==> config.mk <==
export PLATFORM = asap7
export DESIGN_NAME = fifo_rd_pkt
export DESIGN_NICKNAME = d
export VERILOG_FILES = /design/src/rtl/fifo_rd_pkt_pkg.sv /design/src/rtl/fifo_out_skid.sv /design/src/rtl/fifo_rd_pkt.sv
export SDC_FILE = /design/constraint.sdc
export NUM_CORES = 1
export LEC_CHECK = 0
export BUFFER_PORTS_ARGS = -buffer_cell BUFx2_ASAP7_75t_R
export CAP_MARGIN = 40
export CORE_MARGIN = 1
export CORE_UTILIZATION = 50
export CORNER = TC
export DETAILED_ROUTE_END_ITERATION = 16
export PLACE_DENSITY = 0.77
export SYNTH_ARGS = -nofsm -noshare
export SYNTH_HDL_FRONTEND = slang
export SYNTH_SLANG_ARGS = --single-unit
==> constraint.sdc <==
# times in ps, capacitances in fF
create_clock -name rd_clk -period 280 [get_ports rd_clk]
set_input_delay 0 -clock rd_clk [delete_from_list [all_inputs] [get_ports rd_clk]]
set_output_delay 0 -clock rd_clk [all_outputs]
set_load 2 [all_outputs]
==> src/rtl/fifo_rd_pkt_pkg.sv <==
// rtl/fifo_rd_pkt_pkg.sv - shared defaults, FSM encoding and helpers for the FIFO read-side packetiser
package fifo_rd_pkt_pkg;

    localparam int DEF_DATA_WIDTH = 8;
    localparam int DEF_PKT_LEN    = 4;
    localparam int DEF_PKT_CNT_W  = 16;

    typedef enum logic {
        IDLE  = 1'b0,
        BURST = 1'b1
    } pkt_state_t;

    function automatic int beat_width(input int len);
        return (len > 1) ? $clog2(len) : 1;
    endfunction

endpackage

==> src/rtl/fifo_out_skid.sv <==
// rtl/fifo_out_skid.sv - 2-entry circular output buffer with push/pop and occupancy
module fifo_out_skid #(
    parameter int W = 9
) (
    input  logic         clk,
    input  logic         rst,
    input  logic         push,
    input  logic [W-1:0] push_data,
    input  logic         pop,
    output logic [1:0]   occ,
    output logic [W-1:0] head
);

    logic [W-1:0] mem [2];
    logic         wr_ptr;
    logic         rd_ptr;

    always_ff @(posedge clk) begin
        if (rst) begin
            mem[0] <= '0;
            mem[1] <= '0;
            wr_ptr <= 1'b0;
            rd_ptr <= 1'b0;
            occ    <= 2'd0;
        end else begin
            if (push) begin
                mem[wr_ptr] <= push_data;
                wr_ptr      <= ~wr_ptr;
            end
            if (pop) begin
                rd_ptr <= ~rd_ptr;
            end
            case ({push, pop})
                2'b10:   occ <= occ + 2'd1;
                2'b01:   occ <= occ - 2'd1;
                default: occ <= occ;
            endcase
        end
    end

    assign head = mem[rd_ptr];

endmodule

==> src/rtl/fifo_rd_pkt.sv <==
// rtl/fifo_rd_pkt.sv - pops a show-ahead FIFO into a packetised valid/ready stream
module fifo_rd_pkt
    import fifo_rd_pkt_pkg::*;
#(
    parameter int DATA_WIDTH = DEF_DATA_WIDTH,
    parameter int PKT_LEN    = DEF_PKT_LEN,
    parameter int PKT_CNT_W  = DEF_PKT_CNT_W
) (
    input  logic                  rd_clk,
    input  logic                  rd_rst,
    input  logic                  en,
    input  logic                  rd_empty,
    input  logic [DATA_WIDTH-1:0] rd_data,
    output logic                  rd_en,
    output logic                  out_valid,
    input  logic                  out_ready,
    output logic [DATA_WIDTH-1:0] out_data,
    output logic                  out_last,
    output logic [PKT_CNT_W-1:0]  pkt_cnt,
    output logic                  busy
);

    localparam int              BEAT_W   = beat_width(PKT_LEN);
    localparam logic [BEAT_W-1:0] BEAT_MAX = BEAT_W'(PKT_LEN - 1);

    logic [BEAT_W-1:0]    beat;
    logic [1:0]           occ;
    logic [DATA_WIDTH:0]  head;
    logic                 push;
    logic                 push_last;
    logic                 pop;
    pkt_state_t           state;
    pkt_state_t           state_d;
    logic [PKT_CNT_W-1:0] pkt_cnt_d;

    // Never pop while the buffer is full, so downstream stalls cannot drop words.
    assign rd_en     = en & ~rd_empty & (occ < 2'd2) & ~rd_rst;
    assign push      = rd_en;
    assign push_last = (beat == BEAT_MAX);
    assign out_valid = (occ != 2'd0);
    assign pop       = out_valid & out_ready;
    assign out_last  = head[DATA_WIDTH];
    assign out_data  = head[DATA_WIDTH-1:0];
    assign busy      = (state == BURST) | (occ != 2'd0) | (beat != '0);

    fifo_out_skid #(
        .W (DATA_WIDTH + 1)
    ) u_skid (
        .clk       (rd_clk),
        .rst       (rd_rst),
        .push      (push),
        .push_data ({push_last, rd_data}),
        .pop       (pop),
        .occ       (occ),
        .head      (head)
    );

    always_ff @(posedge rd_clk) begin
        if (rd_rst) begin
            beat <= '0;
        end else if (push) begin
            beat <= push_last ? '0 : beat + 1'b1;
        end
    end

    always_ff @(posedge rd_clk) begin
        if (rd_rst) begin
            state   <= IDLE;
            pkt_cnt <= '0;
        end else begin
            state   <= state_d;
            pkt_cnt <= pkt_cnt_d;
        end
    end

    always_comb begin
        state_d   = state;
        pkt_cnt_d = pkt_cnt;
        case (state)
            IDLE: begin
                if (pop) begin
                    if (out_last) begin
                        pkt_cnt_d = pkt_cnt + 1'b1;
                    end else begin
                        state_d = BURST;
                    end
                end
            end
            BURST: begin
                if (pop && out_last) begin
                    state_d   = IDLE;
                    pkt_cnt_d = pkt_cnt + 1'b1;
                end
            end
            default: state_d = IDLE;
        endcase
    end

endmodule
==> impl_metrics.tcl, run 1 <==
set metrics [dict create \
    cts.sinks 42 \
    synth_most_common_cell "DFFHQNx1" \
    drcViolationCount 0 \
    end_kind "flop" \
    gp_congestion 0.5084 \
    synth_top_area_share_pct 42.38 \
    port_buffers 40 \
    ys_seq_area_share_pct 42.38 \
    avgSynthCellArea_sq_um 0.1376 \
    wl_m2_microns 200 \
    grt_max_degree 24 \
    ios 41 \
    pre_cts_ws_ps 6.249 \
    cp_max_fo 19 \
    cap_viol_max_count 0 \
    ys_top_cells_by_count "DFFHQNx1, INVx1, OA21x2" \
    grt_pass1_wl_microns 860 \
    ys_async_sr_fraction_pct 0 \
    antenna_cells 0 \
    switching_share_pct 26.05 \
    grtUsageTotal_pct 7.246 \
    firstDrtPassIters 2 \
    grtUsagem2_pct 15.76 \
    max_slew_margin_pct 54.14 \
    ys_seq_elements 42 \
    cts.path.max_buffers 2 \
    hold_viol 0 \
    row_count 27 \
    comb_power_share_pct 16.5 \
    instances_no_fill 350 \
    clkTransAtPathRegs_ps 37 \
    tritoncts "done" \
    pwr-share-seq_pct 58.1 \
    start_kind "flop" \
    wl_per_cell_microns 1.457 \
    die-area_sq_um 92.20 \
    die_w_microns 9.602 \
    setup_ws_ps 11.49 \
    rsz0062_at_grt "false" \
    die-height_microns 9.602 \
    ant_nets 0 \
    cts_max_level 2 \
    grtUsagem4_pct 2.418 \
    root_buffer "BUFx2" \
    crit_type "reg2reg" \
    cp_num_buf_inv 2 \
    p_per_area_nw_per_um2 8790 \
    start_util_pct 52.44 \
    period_minus_slack_ps 268.5 \
    drive_above_1_share_pct 52.03 \
    synth-main-ff-cell "DFFHQNx1" \
    dr_wl_m4_microns 38 \
    gr-total-overflow 0 \
    hp-class "in2reg" \
    post-route-util_pct 66.69 \
    synth_fp_nets 223 \
    cp_slowest_cell "DFFHQNx1" \
    wirelength_microns 510 \
    hpwl_microns 364.7 \
    ir_drop_mv 2.513 \
    vias 2176 \
    startpoint "u_skid.occ[1]$_SDFFE_PP0P_" \
    dp_cells 306 \
    cp_top_family "simple AND/OR/NAND/NOR gates" \
    min_from "rd_empty" \
    power.switching_mw 0.08418 \
    setup_viol 0 \
    wl_m3_microns 248 \
    fmax_mhz 3724 \
    grt_pass1_vias 2121 \
    top_usage_layer "M2" \
    fin_skew_ps 4.712 \
    synth_cell_types 30 \
    nNetsFinal 308 \
    clkPwrFrac_pct 25.4 \
    slew_violations 0 \
    rrSetupSlack_ps 11 \
    syn_to_final_growth_pct 27.19 \
    core_sq_um 55.11 \
    clock_latency_ps 53 \
    p_int_mw 0.2389 \
    slowest_delay_ps 70 \
    cp_cell_sequence "INVx1 > OR4x1 > OR2x2 > OAI21x1 > OA21x2 > BUFx2" \
    synthesis.area_sq_um 28.90 \
    arrival_ps 312 \
    ys_top_cells_by_area "DFFHQNx1, OAI21x1, OA21x2, AOI21x1, AND2x2" \
    initialDrtViolationCount 48 \
    p_leak_nw 35.89 \
    tightest_slew_ps 146.8 \
    r2r-start "u_skid.occ[1]$_SDFFE_PP0P_" \
    cts_buffers 5 \
    setup_tns_ps 0 \
    critPathRequiredTime_ps 323 \
    hold_slack_ps 5.424 \
    yosysTopAreaCell "DFFHQNx1" \
    status "complete, no violations" \
    syn-instance-count 210 \
    use_m3_pct 14.50 \
    yosysWarningCount 1 \
    routed_via_density 6.217 \
    fin_crit_sh_pct 95.90 \
]
## registers in the layout, indices dropped and copies added (netlist names), named ones only
register,count
u_skid.wr_ptr,1
u_skid.occ,2
u_skid.rd_ptr,1
beat,2
pkt_cnt,16
state,1
u_skid.mem,18
## placed cells by master, fill, tap and decap left out, drive strengths merged
| cell | instances |
|---|---|
| BUF | 95 |
| DFFHQN | 42 |
| INV | 26 |
| OA21 | 22 |
| OAI21 | 21 |
| AND2 | 17 |
| AOI21 | 13 |
| AND3 | 11 |
| OR4 | 7 |
| NAND2 | 6 |
| OR3 | 6 |
| AO21 | 5 |
| NOR2 | 4 |
| XNOR2 | 4 |
| AND5 | 4 |
| OR2 | 3 |
| OR5 | 2 |
| AOI211 | 2 |
| AO31 | 2 |
| XOR2 | 2 |
| NOR3 | 1 |
| OA211 | 1 |
## timing repair
action | 4_1_cts | 5_1_grt
setup buffers | 1 | 0
hold endpoints to repair | 18 | 0
resized for setup | 0 | 1
setup endpoints to repair | 1 | 1
pin swaps | 0 | 1
hold buffers | 35 | 0
## worst register-to-register path, stage by stage (launching register included)
cell and delay (ps):
DFFHQNx1 70, INVx1 17, OR4x1 46, OR2x2 60, OAI21x1 24, OA21x2 24
BUFx2 18
## power by group through the flow
stage          sequential (mW)  combinational (mW)  clock [mW]
3_5_place_dp             0.196              0.0448           0
2_1_floorplan            0.196              0.0343           0
5_1_grt                  0.188              0.0558      0.0881
6_report                 0.188              0.0533      0.0820
3_3_place_gp             0.196              0.0445           0
4_1_cts                  0.188              0.0532      0.0833
## per-layer routing
metal / part of all wire [%] / vias to the layer above
M4: 7.5 / 35
M5: 4.3 / 0
M6: 0 / 0
M3: 49 / 95
M2: 39 / 1161
M1: - / 885
M7: 0 / -
## through the flow
step                      instance area [sq um]  total power, mW
after floorplan                           28.90           0.2299
after global placement                    33.52           0.2404
after detailed placement                  33.52           0.2408
after CTS                                 36.74           0.3244
after global routing                      36.76           0.3321
final                                     36.76           0.3231
## path summary, 6_finish.rpt
kind                               endpoint  cells past startpoint
max reg2reg  u_skid.mem[1][0]$_SDFFCE_PN0P_                      6
max          u_skid.mem[1][0]$_SDFFCE_PN0P_                      6
min                    beat[0]$_SDFFE_PP0P_                      5
min reg2reg                state$_SDFF_PP0_                      1
## logic make-up (layout without fill, tap and decap cells)
logic type,Yosys count,after routing,share of synthesized area [%]
AO/OA/AOI/OAI,66,66,26.24
XOR/XNOR,6,6,3.330
buffers and inverters,35,121,7.316
flip-flops,42,42,42.38
AND/OR/NAND/NOR,61,61,20.74
## area by class of cell
class,instances,area [sq um]
flip-flops and latches,42,12.25
well taps,54,1.575
inverters,25,1.196
clock buffers,7,0.5103
fillers,313,18.36
multi-input cells,133,14.55
repair buffers,88,6.605
clock inverters,1,0.07290
No activity file was read; power rests on OpenSTA's default activity.
==> inputs of run 2 (changes only) <==
--- a/config.mk
+++ b/config.mk
@@ -6,7 +6,7 @@
 export NUM_CORES = 1
 export LEC_CHECK = 0
 export BUFFER_PORTS_ARGS = -buffer_cell BUFx2_ASAP7_75t_R
-export CAP_MARGIN = 40
+export CORE_ASPECT_RATIO = 0.6
 export CORE_MARGIN = 1
 export CORE_UTILIZATION = 50
 export CORNER = TC
@@ -14,4 +14,6 @@
 export PLACE_DENSITY = 0.77
 export SYNTH_ARGS = -nofsm -noshare
 export SYNTH_HDL_FRONTEND = slang
+export SYNTH_HIERARCHICAL = 1
+export SYNTH_MINIMUM_KEEP_SIZE = 0
 export SYNTH_SLANG_ARGS = --single-unit
==> impl_metrics.tcl, run 2 <==
set metrics [dict create \
    gp_congestion 0.5409 \
    cap_viol_max_count 0 \
    fmax_mhz 3888 \
    post-route-util_pct 64.39 \
    hp-class "in2reg" \
    grtUsagem4_pct 2.692 \
    yosysTopAreaCell "DFFHQNx1" \
    p_leak_nw 34.77 \
    cp_num_buf_inv 3 \
    start_util_pct 52.59 \
    slowest_delay_ps 60 \
    avgSynthCellArea_sq_um 0.1274 \
    fin_crit_sh_pct 91.86 \
    port_buffers 40 \
    die_w_microns 11.88 \
    stdcell_area_sq_um 35.88 \
    die-area_sq_um 94.23 \
    setup_viol 0 \
    hpwl_microns 402.4 \
    critPathRequiredTime_ps 333 \
    synthesis.area_sq_um 29.31 \
    wl_per_cell_microns 1.569 \
    cts.sinks 42 \
    ys_seq_elements 42 \
    clock_latency_ps 55 \
    cp_cell_sequence "INVx1 > OR4x1 > INVx1 > BUFx3 > NAND2x1 > OA211x2" \
    ys_top_cells_by_area "DFFHQNx1, OA211x2, NAND2x1, INVx1, OA21x2" \
    placed_cell_area_sq_um 33.45 \
    path_common_cell "INVx1" \
    grtUsagem2_pct 19.72 \
    hold_viol 0 \
    nNetsFinal 313 \
    cp_max_fo 10 \
    initialDrtViolationCount 67 \
    grt_pass1_wl_microns 891 \
    slew_violations 0 \
    ios 41 \
    dp_cells 312 \
    row_count 21 \
    largest_register_ffs 18 \
    ys_async_sr_fraction_pct 0 \
    synth-main-ff-cell "DFFHQNx1" \
    p_per_area_nw_per_um2 13550 \
    synth_fp_nets 243 \
    syn-instance-count 230 \
    gr-total-overflow 0 \
    clkTransAtPathRegs_ps 37 \
    die-height_microns 7.930 \
    crit_type "reg2reg" \
    max_slew_margin_pct 63.71 \
    root_buffer "BUFx2" \
    ir_drop_mv 5.354 \
    synth_top_area_share_pct 41.79 \
    ys_top_cells_by_count "DFFHQNx1, INVx1, NAND2x1" \
    cts_max_level 2 \
    cts.path.max_buffers 2 \
    cts_setup_buffers 0 \
    cts_buffers 5 \
    cp_slowest_cell "DFFHQNx1" \
    hold_buffers 23 \
    instances_no_fill 343 \
    cp_top_family "buffers and inverters" \
    tritoncts "done" \
    fin_skew_ps 5.608 \
    syn_to_final_growth_pct 22.44 \
    firstDrtPassIters 4 \
    wirelength_microns 538 \
    setup_tns_ps 0 \
    synth_cell_types 29 \
    end_kind "flop" \
    status "complete, no violations" \
    top_register "u_skid/mem" \
    use_m3_pct 11.70 \
    top_usage_layer "M2" \
    mostFrequentLayoutCells "BUFx2, DFFHQNx1, INVx1" \
    grt_max_degree 23 \
    vias 2234 \
    grt_pass1_vias 2030 \
    ys_seq_area_share_pct 41.79 \
    yosysWarningCount 33 \
    tightest_slew_ps 116.1 \
    antenna_cells 0 \
    routed_via_density 6.513 \
    ant_nets 0 \
    grtUsageTotal_pct 7.558 \
    drive_above_1_share_pct 46.51 \
    reg_top3 "u_skid/mem (18), pkt_cnt (16)" \
    ctsResizeCount 0 \
    rsz0062_at_grt "false" \
    final_common_cell "BUFx2" \
    start_kind "flop" \
    drcViolationCount 0 \
    period_minus_slack_ps 257.2 \
    core_sq_um 55.72 \
    synth_most_common_cell "DFFHQNx1" \
    arrival_ps 310 \
]
-- run 2: changes by cell type in the layout (fill, tap and decap cells not counted), sizes merged, moves of 6 or more --
cell,delta
AND2,-8
AOI21,-12
INV,+14
NOR2,+6
OA211,+20
NAND2,+18
OA21,-9
AO21,+9
OAI21,-18
BUF,-16
-- run 2: kinds of logic after synthesis --
group | after synthesis | synth area share (%)
AOI/OAI and AO/OA | 54 | 20.15
xor gates and xnor gates | 9 | 4.975
buffers and inverters | 48 | 8.408
DFF | 42 | 41.79
and+or+nand+nor | 77 | 24.68
-- run 2: worst reg2reg max path, delay by kind of cell, from the launching register on --
kind / cells / stage delay (ps)
buf+inv: 3 / 83
simple gates: 2 / 70
flops: 1 / 60
compound gates: 1 / 44
-- run 2: cell type report --
class,count,area (sq um)
sequential,42,12.25
multi-input combinational,140,14.59
tap,42,1.225
inverter,40,1.764
clock buffer,8,0.7582
fill,303,19.84
timing repair buffer,71,5.293
-- run 2: through the flow --
step | hold WS (ps) | setup slack (ps) | power [mW]
floorplan | -5.291 | -6.708 | 0.3555
finish | 6.739 | 22.80 | 0.4864
CTS | 5.467 | 25.85 | 0.4887
detailed placement | 29.53 | 26.62 | 0.3911
global placement | 28.91 | 29.04 | 0.3895
global route | 3.684 | 14.54 | 0.5014
-- run 2: layer usage --
metal,routed length (microns),part of all wire [%]
M2,235,44
M3,202,38
M4,67,12
M5,33,6.1
M6,0,0
M7,0,0
-- run 2: report_power, final --
part           internal (mW)  switching, mW  total [mW]
Clock                 0.0430         0.0565      0.0996
Sequential             0.201         0.0107       0.211
Combinational         0.0922         0.0832       0.175
Total                  0.336          0.150       0.486
-- run 2: final timing paths --
kind | cells past startpoint | from | endpoint | slack [ps]
max | 6 | u_skid/occ[1]$_SDFFE_PP0P_ | u_skid/mem[1][1]$_SDFFCE_PN0P_ | 23
min reg2reg | 2 | pkt_cnt[8]$_SDFFE_PP0P_ | pkt_cnt[8]$_SDFFE_PP0P_ | 74
max reg2reg | 6 | u_skid/occ[1]$_SDFFE_PP0P_ | u_skid/mem[1][1]$_SDFFCE_PN0P_ | 23
min | 4 | rd_data[6] | u_skid/mem[0][6]$_SDFFCE_PN0P_ | 7
==> inputs of run 3 (changes only) <==
--- a/config.mk
+++ b/config.mk
@@ -8,10 +8,10 @@
 export BUFFER_PORTS_ARGS = -buffer_cell BUFx2_ASAP7_75t_R
 export CORE_ASPECT_RATIO = 0.6
 export CORE_MARGIN = 1
-export CORE_UTILIZATION = 50
+export CORE_UTILIZATION = 56
 export CORNER = TC
 export DETAILED_ROUTE_END_ITERATION = 16
-export PLACE_DENSITY = 0.77
+export PLACE_DENSITY = 0.81
 export SYNTH_ARGS = -nofsm -noshare
 export SYNTH_HDL_FRONTEND = slang
 export SYNTH_HIERARCHICAL = 1
==> constraint.sdc (replaced) <==
# times in ps, capacitances in fF
create_clock -name rd_clk -period 260 [get_ports rd_clk]
set_input_delay 0 -clock rd_clk [delete_from_list [all_inputs] [get_ports rd_clk]]
set_output_delay 0 -clock rd_clk [all_outputs]
set_load 2 [all_outputs]
==> impl_metrics.tcl, run 3 (synthesis gave the netlist of run 2 again) <==
set metrics [dict create \
    clock_latency_ps 54 \
    row_count 20 \
    hold_depth 4 \
    wl_m3_microns 224 \
    firstDrtPassIters 3 \
    r2r_end "pkt_cnt[13]$_SDFFE_PP0P_" \
    hp-class "in2reg" \
    total_power_mw 0.5194 \
    root_buffer "BUFx2" \
    cts.path.max_buffers 2 \
    dr_wl_m4_microns 73 \
    grt_pass1_vias 2104 \
    final_common_cell "BUFx2" \
    placed_cell_area_sq_um 33.49 \
    pre_cts_ws_ps 6.025 \
    die-area_sq_um 86.21 \
    die-height_microns 7.603 \
    grt_max_degree 23 \
    setup_ws_ps 3.296 \
    fmax_mhz 3896 \
    vias 2282 \
    antenna_cells 0 \
    hpwl_microns 395.5 \
    seqCellArea_sq_um 12.25 \
    rsz0062_at_grt "true" \
    tritoncts "done" \
    rrSetupSlack_ps 3 \
    setup_tns_ps 0 \
    slew_violations 0 \
    port_buffers 40 \
    top_register "u_skid/mem" \
    syn_to_final_growth_pct 23.33 \
    wl_per_cell_microns 1.564 \
    gp_congestion 0.5144 \
    reg_top3 "u_skid/mem (18), pkt_cnt (16)" \
    setup_viol 0 \
    drcViolationCount 0 \
    holdPathEnd "u_skid/mem[1][6]$_SDFFCE_PN0P_" \
    cts_max_level 2 \
    core_sq_um 50.16 \
    start_util_pct 58.43 \
    wl_m2_microns 215 \
    status "complete, no violations" \
    reg2reg_depth 6 \
    slowest_delay_ps 66 \
    max_slew_margin_pct 63.38 \
    arrival_ps 299 \
    end_kind "flop" \
    cap_viol_max_count 0 \
    stdcell_area_sq_um 36.14 \
    cp_max_fo 8 \
    routed_via_density 6.673 \
    hold_viol 0 \
    wirelength_microns 535 \
    p_leak_nw 35.22 \
    start_kind "flop" \
    gr-total-overflow 0 \
    fin_skew_ps 4.904 \
    crit_type "reg2reg" \
    cp_slowest_cell "DFFHQNx1" \
    die_w_microns 11.34 \
    nNetsFinal 314 \
    mostFrequentLayoutCells "BUFx2, DFFHQNx1, INVx1" \
    ios 41 \
    p_per_area_nw_per_um2 14370 \
    min_from "rd_data[6]" \
    fill_cells 264 \
    ant_nets 0 \
    drive_above_1_share_pct 47.68 \
    initialDrtViolationCount 76 \
    period_minus_slack_ps 256.7 \
    largest_register_ffs 18 \
    path_common_cell "OA211x2" \
    tightest_slew_ps 117.2 \
    grt_pass1_wl_microns 871 \
    cts_buffers 5 \
    ir_drop_mv 4.903 \
    cp_cell_sequence "NAND2x1 > OA21x2 > OA211x2 > AND3x4 > AND5x2 > OA211x2" \
    fin_crit_sh_pct 98.73 \
    cts.sinks 42 \
    clkTransAtPathRegs_ps 38 \
    multi_input_area_sq_um 14.83 \
    grtUsageTotal_pct 7.809 \
    critPathRequiredTime_ps 302 \
]
==> run 3: cell count changes in the layout (fill, tap and decap cells not counted), sizes merged <==
cell / previous run / this run
BUF: 79 / 80
==> run 3: what timing repair did <==
item,CTS,global route
resized for setup,0,2
setup buffers,0,2
endpoints found under the hold margin,21,1
setup endpoints to repair,0,11
hold buffers,20,1
==> run 3: per-stage QoR <==
stage / instances / hold slack, ps / utilization, %
final: 342 / 5.997 / 72.06
after global routing: 342 / 3.398 / 72.06
after CTS: 339 / 0.7073 / 71.10
after detailed placement: 311 / 29.80 / 66.77
after global placement: 311 / 29.71 / 66.77
after floorplan: 230 / -5.291 / -
==> run 3: report_power, final <==
group | internal (mW) | switching (mW)
clock network | 0.0405 | 0.0607
logic | 0.101 | 0.0905
registers | 0.216 | 0.0108
total | 0.357 | 0.162
==> run 3: how the worst max path moves through the flow <==
stage                                     end  slack (ps)  depth (start not counted)
2_1_floorplan        pkt_cnt[13]$_SDFFE_PP0P_         -27                          8
3_3_place_gp         pkt_cnt[13]$_SDFFE_PP0P_           9                          6
3_5_place_dp         pkt_cnt[13]$_SDFFE_PP0P_           6                          6
4_1_cts        u_skid/mem[1][8]$_SDFFCE_PN0P_           2                          6
5_1_grt              pkt_cnt[13]$_SDFFE_PP0P_          -1                          6
6_report             pkt_cnt[13]$_SDFFE_PP0P_           3                          6
==> run 3: per-layer routing <==
layer  track usage [%]  vias up  part of all wire, %
M7                   0        -                    0
M6                   0        0                    0
M5               2.488        0                  4.1
M4               2.869       34                   14
M3               13.87      167                   42
M2               19.31     1171                   40
M1                   -      910                    -
==> run 3: cell type report <==
type	instances	area share, %
Multi-Input combinational cell	140	41.02
Sequential cell	42	33.88
Timing Repair Buffer	72	14.97
Inverter	40	4.921
Tap cell	40	3.227
Clock buffer	8	1.977
==> run 3: critical path, delay by kind of cell, from the launching register on <==
kind | cells | cell delay, ps
AOI/OAI and AO/OA | 3 | 87
DFF | 1 | 66
and+or+nand+nor | 3 | 90
